### src/rtl/smult_seq.sv
// Scalar x 16-lane half-precision multiply on a 4-lane VMULT bank, 4 lanes per beat.
// Latency: 4 cycles from accepted start to done; start is ignored (not queued) while busy.

module VMULT (
    input  logic [15:0] A,
    input  logic [15:0] B,
    output logic [15:0] product,
    output logic        Overflow
);
    logic        sgn;
    logic [10:0] sig_a, sig_b;
    logic [5:0]  exp_a, exp_b;
    logic [21:0] prod;
    logic [4:0]  lead;
    logic [47:0] wide;
    logic [12:0] t;
    logic [11:0] mant;
    logic        sticky;
    int          e, s, base, r;

    // Exponent field 31 is treated as an ordinary finite exponent; anything that
    // rounds to 0x7c00 or above saturates to signed 0x7c00 and raises Overflow.
    always_comb begin
        sgn   = A[15] ^ B[15];
        sig_a = {|A[14:10], A[9:0]};
        sig_b = {|B[14:10], B[9:0]};
        exp_a = (A[14:10] == 5'd0) ? 6'd1 : {1'b0, A[14:10]};
        exp_b = (B[14:10] == 5'd0) ? 6'd1 : {1'b0, B[14:10]};
        prod  = sig_a * sig_b;
        lead  = 5'd0;
        for (int i = 0; i < 22; i++) begin
            if (prod[i]) lead = 5'(i);
        end
        e = int'(lead) + int'(exp_a) + int'(exp_b) - 35;
        // right shift that lands the leading one on bit 10, plus denormalisation
        s = int'(lead) - 10 + ((e < 1) ? (1 - e) : 0) + 16;
        if (s > 47) s = 47;
        wide   = {10'b0, prod, 16'b0};
        t      = 13'(wide >> (s - 1));
        sticky = |(wide & ((48'd1 << (s - 1)) - 48'd1));
        mant   = t[12:1] + {11'b0, t[0] & (sticky | t[1])};
        base   = (e >= 1) ? (e - 1) : 0;
        r      = base * 1024 + int'(mant);
        product  = {sgn, r[14:0]};
        Overflow = 1'b0;
        if (prod == 22'd0) begin
            product = {sgn, 15'h0000};
        end else if (r >= 31 * 1024) begin
            product  = {sgn, 15'h7c00};
            Overflow = 1'b1;
        end
    end
endmodule

module smult_seq (
    input  logic         clk,
    input  logic         rst,
    input  logic         start,
    input  logic [15:0]  scalar,
    input  logic [255:0] vecin,
    output logic         busy,
    output logic         done,
    output logic [255:0] product,
    output logic         Ovrflw
);
    typedef enum logic [1:0] {IDLE, MUL, DONE} state_t;

    state_t         state;
    logic [15:0]    scalar_q;
    logic [255:0]   vec_q;
    logic [191:0]   stage_q;
    logic           ov_q;
    logic [1:0]     beat;
    logic [63:0]    beat_prod;
    logic [3:0]     beat_ov;

    for (genvar k = 0; k < 4; k++) begin : g_mul
        VMULT u_vmult (
            .product  (beat_prod[16*k +: 16]),
            .Overflow (beat_ov[k]),
            .A        (scalar_q),
            .B        (vec_q[{beat, 2'(k), 4'b0000} +: 16])
        );
    end

    always_ff @(posedge clk) begin
        if (rst) begin
            state    <= IDLE;
            busy     <= 1'b0;
            done     <= 1'b0;
            product  <= '0;
            Ovrflw   <= 1'b0;
            beat     <= 2'd0;
            ov_q     <= 1'b0;
            stage_q  <= '0;
            scalar_q <= '0;
            vec_q    <= '0;
        end else begin
            case (state)
                IDLE, DONE: begin
                    done <= 1'b0;
                    if (start) begin
                        scalar_q <= scalar;
                        vec_q    <= vecin;
                        beat     <= 2'd0;
                        ov_q     <= 1'b0;
                        busy     <= 1'b1;
                        state    <= MUL;
                    end else begin
                        state <= IDLE;
                    end
                end
                MUL: begin
                    ov_q <= ov_q | (|beat_ov);
                    beat <= beat + 2'd1;
                    case (beat)
                        2'd0: stage_q[63:0]    <= beat_prod;
                        2'd1: stage_q[127:64]  <= beat_prod;
                        2'd2: stage_q[191:128] <= beat_prod;
                        default: begin
                            // last beat goes straight to the output, never through stage_q
                            product <= {beat_prod, stage_q};
                            Ovrflw  <= ov_q | (|beat_ov);
                            busy    <= 1'b0;
                            done    <= 1'b1;
                            state   <= DONE;
                        end
                    endcase
                end
                default: state <= IDLE;
            endcase
        end
    end
endmodule

### config.mk
export PLATFORM = ihp-sg13g2
export DESIGN_NAME = smult_seq
export DESIGN_NICKNAME = d
export VERILOG_FILES = /design/src/rtl/smult_seq.sv
export SDC_FILE = /design/constraint.sdc
export NUM_CORES = 2
export LEC_CHECK = 0
export ABC_AREA = 1
export BUFFER_PORTS_ARGS = -buffer_cell sg13g2_buf_2
export CORE_ASPECT_RATIO = 0.6
export CORE_MARGIN = 20
export CORE_UTILIZATION = 35
export DETAILED_ROUTE_END_ITERATION = 6
export GPL_TIMING_DRIVEN = 0
export HOLD_SLACK_MARGIN = 0.12
export PLACE_DENSITY = 0.49
export RECOVER_POWER = 100
export SYNTH_ARGS = -nofsm -noshare
export SYNTH_HDL_FRONTEND = slang
export SYNTH_SLANG_ARGS = --single-unit
### constraint.sdc
create_clock -name clk -period 20.4 [get_ports clk]
set_input_delay 6.12 -clock clk [delete_from_list [all_inputs] [get_ports clk]]
set_output_delay 6.12 -clock clk [all_outputs]
set_load 0.005 [all_outputs]
==> results.cfg <==
[synth]
yosysWarnings = 1
syn_area_um2 = 124500
synth_top_area_cell = dfrbpq_1
syn_inst = 10174
synth_top_area_share_pct = 28.64
avgSynthCellArea_um2 = 12.24
yosysSeqAreaShare_pct = 28.64
synth_area_leaders = dfrbpq_1, nand2_1, o21ai_1
synth_seq_cells = 728
synth_cell_types = 43

[global_route]
grt_max_degree = 11
grt_antenna_before_repair = 7
grt_pass1_wl_mm = 544.1
grt_remaining_overflow = 0
track_usage_pct = 11.88
grt_pass1_vias = 68014

[critical_path]
crit_fanout = 8
cp_top_family = buffers and inverters
crit_top_cell = buf_1
crit_type = reg -> reg
crit_buf_inv = 40
arrival_ns = 15.90
crit_path_start_kind = flop
end_kind = flop
slowest_delay_ns = 0.45
r2r_start = beat[0]$_SDFFE_PP0P_
r2r_cells = 98
r2r-end = stage_q[38]$_SDFFE_PP0P_
ff2ff_setup_slack_ns = 4.77
required_ns = 20.66
cp_slowest_cell = dlygate4sd3_1

[outcome]
status = finished, violations left
violations = max-fanout violations

[clock_network]
cts_sinks = 728
cts-root-buf = buf_16
cts_max_level = 4
clockBufferDepth = 4
cts_made_buffers = 117
post_cts_resized = 0
cts_setup_buffers = 0
cts_tree = done
hold_buffers = 0
clk_transition_reported_paths_ns = 0.03
clk_latency_ns = 0.41

[place]
numPortBuffers = 532
globalplace.congestion = 0.4920
place_hpwl_mm = 337.4

[drt]
vias = 66740
routed_via_density = 5.592
wirelength_mm = 386.4
post_drt_wl_per_cell_um = 32.38
antenna_left = 0
drt_iter0_markers = 2928
drt_first_pass_iters = 5
drc_errors = 0

[timing]
hold_viol_final = 0
drv_slew = 0
fin_skew_ns = 0.02508
setup_viol = 0
drv_fanout = 1
worstMarginPinSlew_ns = 0.8150
tns_ns = 0
fin_crit_sh_pct = 76.62
rsz0062_at_grt = no
timing.fmax_ghz = 0.06398
finalCriticalPeriod_ns = 15.63
relSlewSlack_pct = 67.50

[die]
dieHeight_um = 502.1
fp.dieW_um = 810.1
initial_core_util_pct = 35.37
die_area_um2 = 406700
io_pins = 534
core_area_um2 = 352100
tap_cells = 0
core.rowCount = 121

[hold_path]
hp-class = reg -> reg
hp-start = vec_q[254]$_SDFFE_PP0P_
holdPathStages = 2
min_to = vec_q[254]$_SDFFE_PP0P_

[run]
drv_cap = 0

[layout]
syn_to_final_growth_pct = 12.87
final_nets = 12201
drive_gt1_share_pct = 14.27
stage by stage:
stage	util, %	cells	area (µm²)	worst slack, ns	hold WS, ns
after global routing	39.91	11932	140600	3.193	0.2649
after detailed placement	39.00	11806	137400	7.430	0.2782
after CTS	40.57	11931	142900	7.360	0.2587
after global placement	38.24	11433	134600	10.92	0.2765
after floorplan	-	10901	129800	12.85	0.2651
final	39.92	11934	140600	4.769	0.2842
layer usage:
metal | wire length, µm | vias up | share of wire, % | track usage [%]
Metal4 | 7698 | 87 | 2.0 | 0.2667
Metal1 | - | 35297 | - | -
Metal3 | 204200 | 1218 | 53 | 23.38
Metal2 | 169500 | 30138 | 44 | 23.21
Metal5 | 5030 | - | 1.3 | 0.4643
cells in the mapped netlist, drive strengths merged:
library cell	number
a221oi	6
nand3	725
xnor2	330
a21oi	827
tiehi	1
xor2	292
mux2	18
and2	86
a22oi	61
nand4	35
dfrbpq	728
and3	7
dlygate4sd2	1
o21ai	1062
or2	12
inv	1306
nor2	912
a21o	58
nand2	2460
nand3b	38
nor2b	145
nor4	6
nand2b	253
or3	1
buf	759
nor3	45
logic make-up after synthesis:
| kind of cell | Yosys count | synth area share (%) |
|---|---|---|
| mux | 18 | 0.2622 |
| simple gates | 4725 | 32.06 |
| buf+inv | 2066 | 16.26 |
| xor+xnor | 622 | 7.250 |
| compound gates | 2014 | 15.52 |
| flops | 728 | 28.64 |
| other cells | 1 | 0.005828 |
worst reg2reg max path: cells and delay by family (launching register included):
family / cells / stage delay (ns)
xor+xnor: 4 / 0.64
simple gates: 47 / 4.43
compound gates: 6 / 0.76
flops: 1 / 0.17
mux: 1 / 0.15
buf+inv: 40 / 9.36
sequential cells by signal, indices dropped and copies added, names as in the netlist, 2 cells and up:
signal    count
beat          2
product     256
scalar_q     16
stage_q     192
state         2
vec_q       256
final cells by class:
class | instances | area, µm²
Fill cell | 23457 | 211600
Multi-Input combinational cell | 7379 | 68090
Sequential cell | 728 | 35660
Buffer | 760 | 11290
Inverter | 1306 | 7626
Timing Repair Buffer | 906 | 7071
Clock buffer | 122 | 5512
Tie cell | 728 | 5284
Clock inverter | 3 | 19.96
Antenna cell | 2 | 10.89
how the worst max path moves through the flow:
stage / startpoint / cells past startpoint / to / slack [ns]
after floorplan: beat[1]$_SDFFE_PP0P_ / 89 / product[245]$_SDFFE_PP0P_ / 12.85
after CTS: beat[0]$_SDFFE_PP0P_ / 101 / product[241]$_SDFFE_PP0P_ / 7.36
after global routing: beat[0]$_SDFFE_PP0P_ / 101 / stage_q[181]$_SDFFE_PP0P_ / 3.19
after detailed placement: beat[0]$_SDFFE_PP0P_ / 102 / product[241]$_SDFFE_PP0P_ / 7.43
final: beat[0]$_SDFFE_PP0P_ / 98 / stage_q[38]$_SDFFE_PP0P_ / 4.77
after global placement: beat[0]$_SDFFE_PP0P_ / 97 / ov_q$_SDFFE_PP0P_ / 10.92
placed cells by master (no fill, tap or decap), types with 5 or more instances in the layout:
| cell | count |
|---|---|
| nand2_1 | 1997 |
| inv_1 | 1179 |
| o21ai_1 | 1062 |
| buf_1 | 983 |
| nor2_1 | 759 |
| dfrbpq_1 | 728 |
| tiehi | 728 |
| a21oi_1 | 728 |
| nand3_1 | 725 |
| nand2_2 | 463 |
| buf_2 | 397 |
| xnor2_1 | 330 |
| xor2_1 | 292 |
| nand2b_1 | 223 |
| buf_16 | 210 |
| nor2_2 | 153 |
| nor2b_1 | 121 |
| buf_4 | 102 |
| a21oi_2 | 99 |
| inv_2 | 89 |
| and2_1 | 85 |
| buf_8 | 79 |
| a22oi_1 | 61 |
| a21o_1 | 58 |
| nand3b_1 | 38 |
| nand4_1 | 35 |
| nor3_1 | 34 |
| nand2b_2 | 30 |
| inv_4 | 29 |
| nor2b_2 | 24 |
| mux2_1 | 18 |
| dlygate4sd3_1 | 12 |
| nor3_2 | 11 |
| inv_8 | 9 |
| or2_1 | 9 |
| and3_1 | 7 |
| a221oi_1 | 6 |
| nor4_1 | 5 |
| dlygate4sd2_1 | 5 |
Power is not shown: default switching activity piles up to over one toggle a cycle in this logic, so the estimate is an artifact.
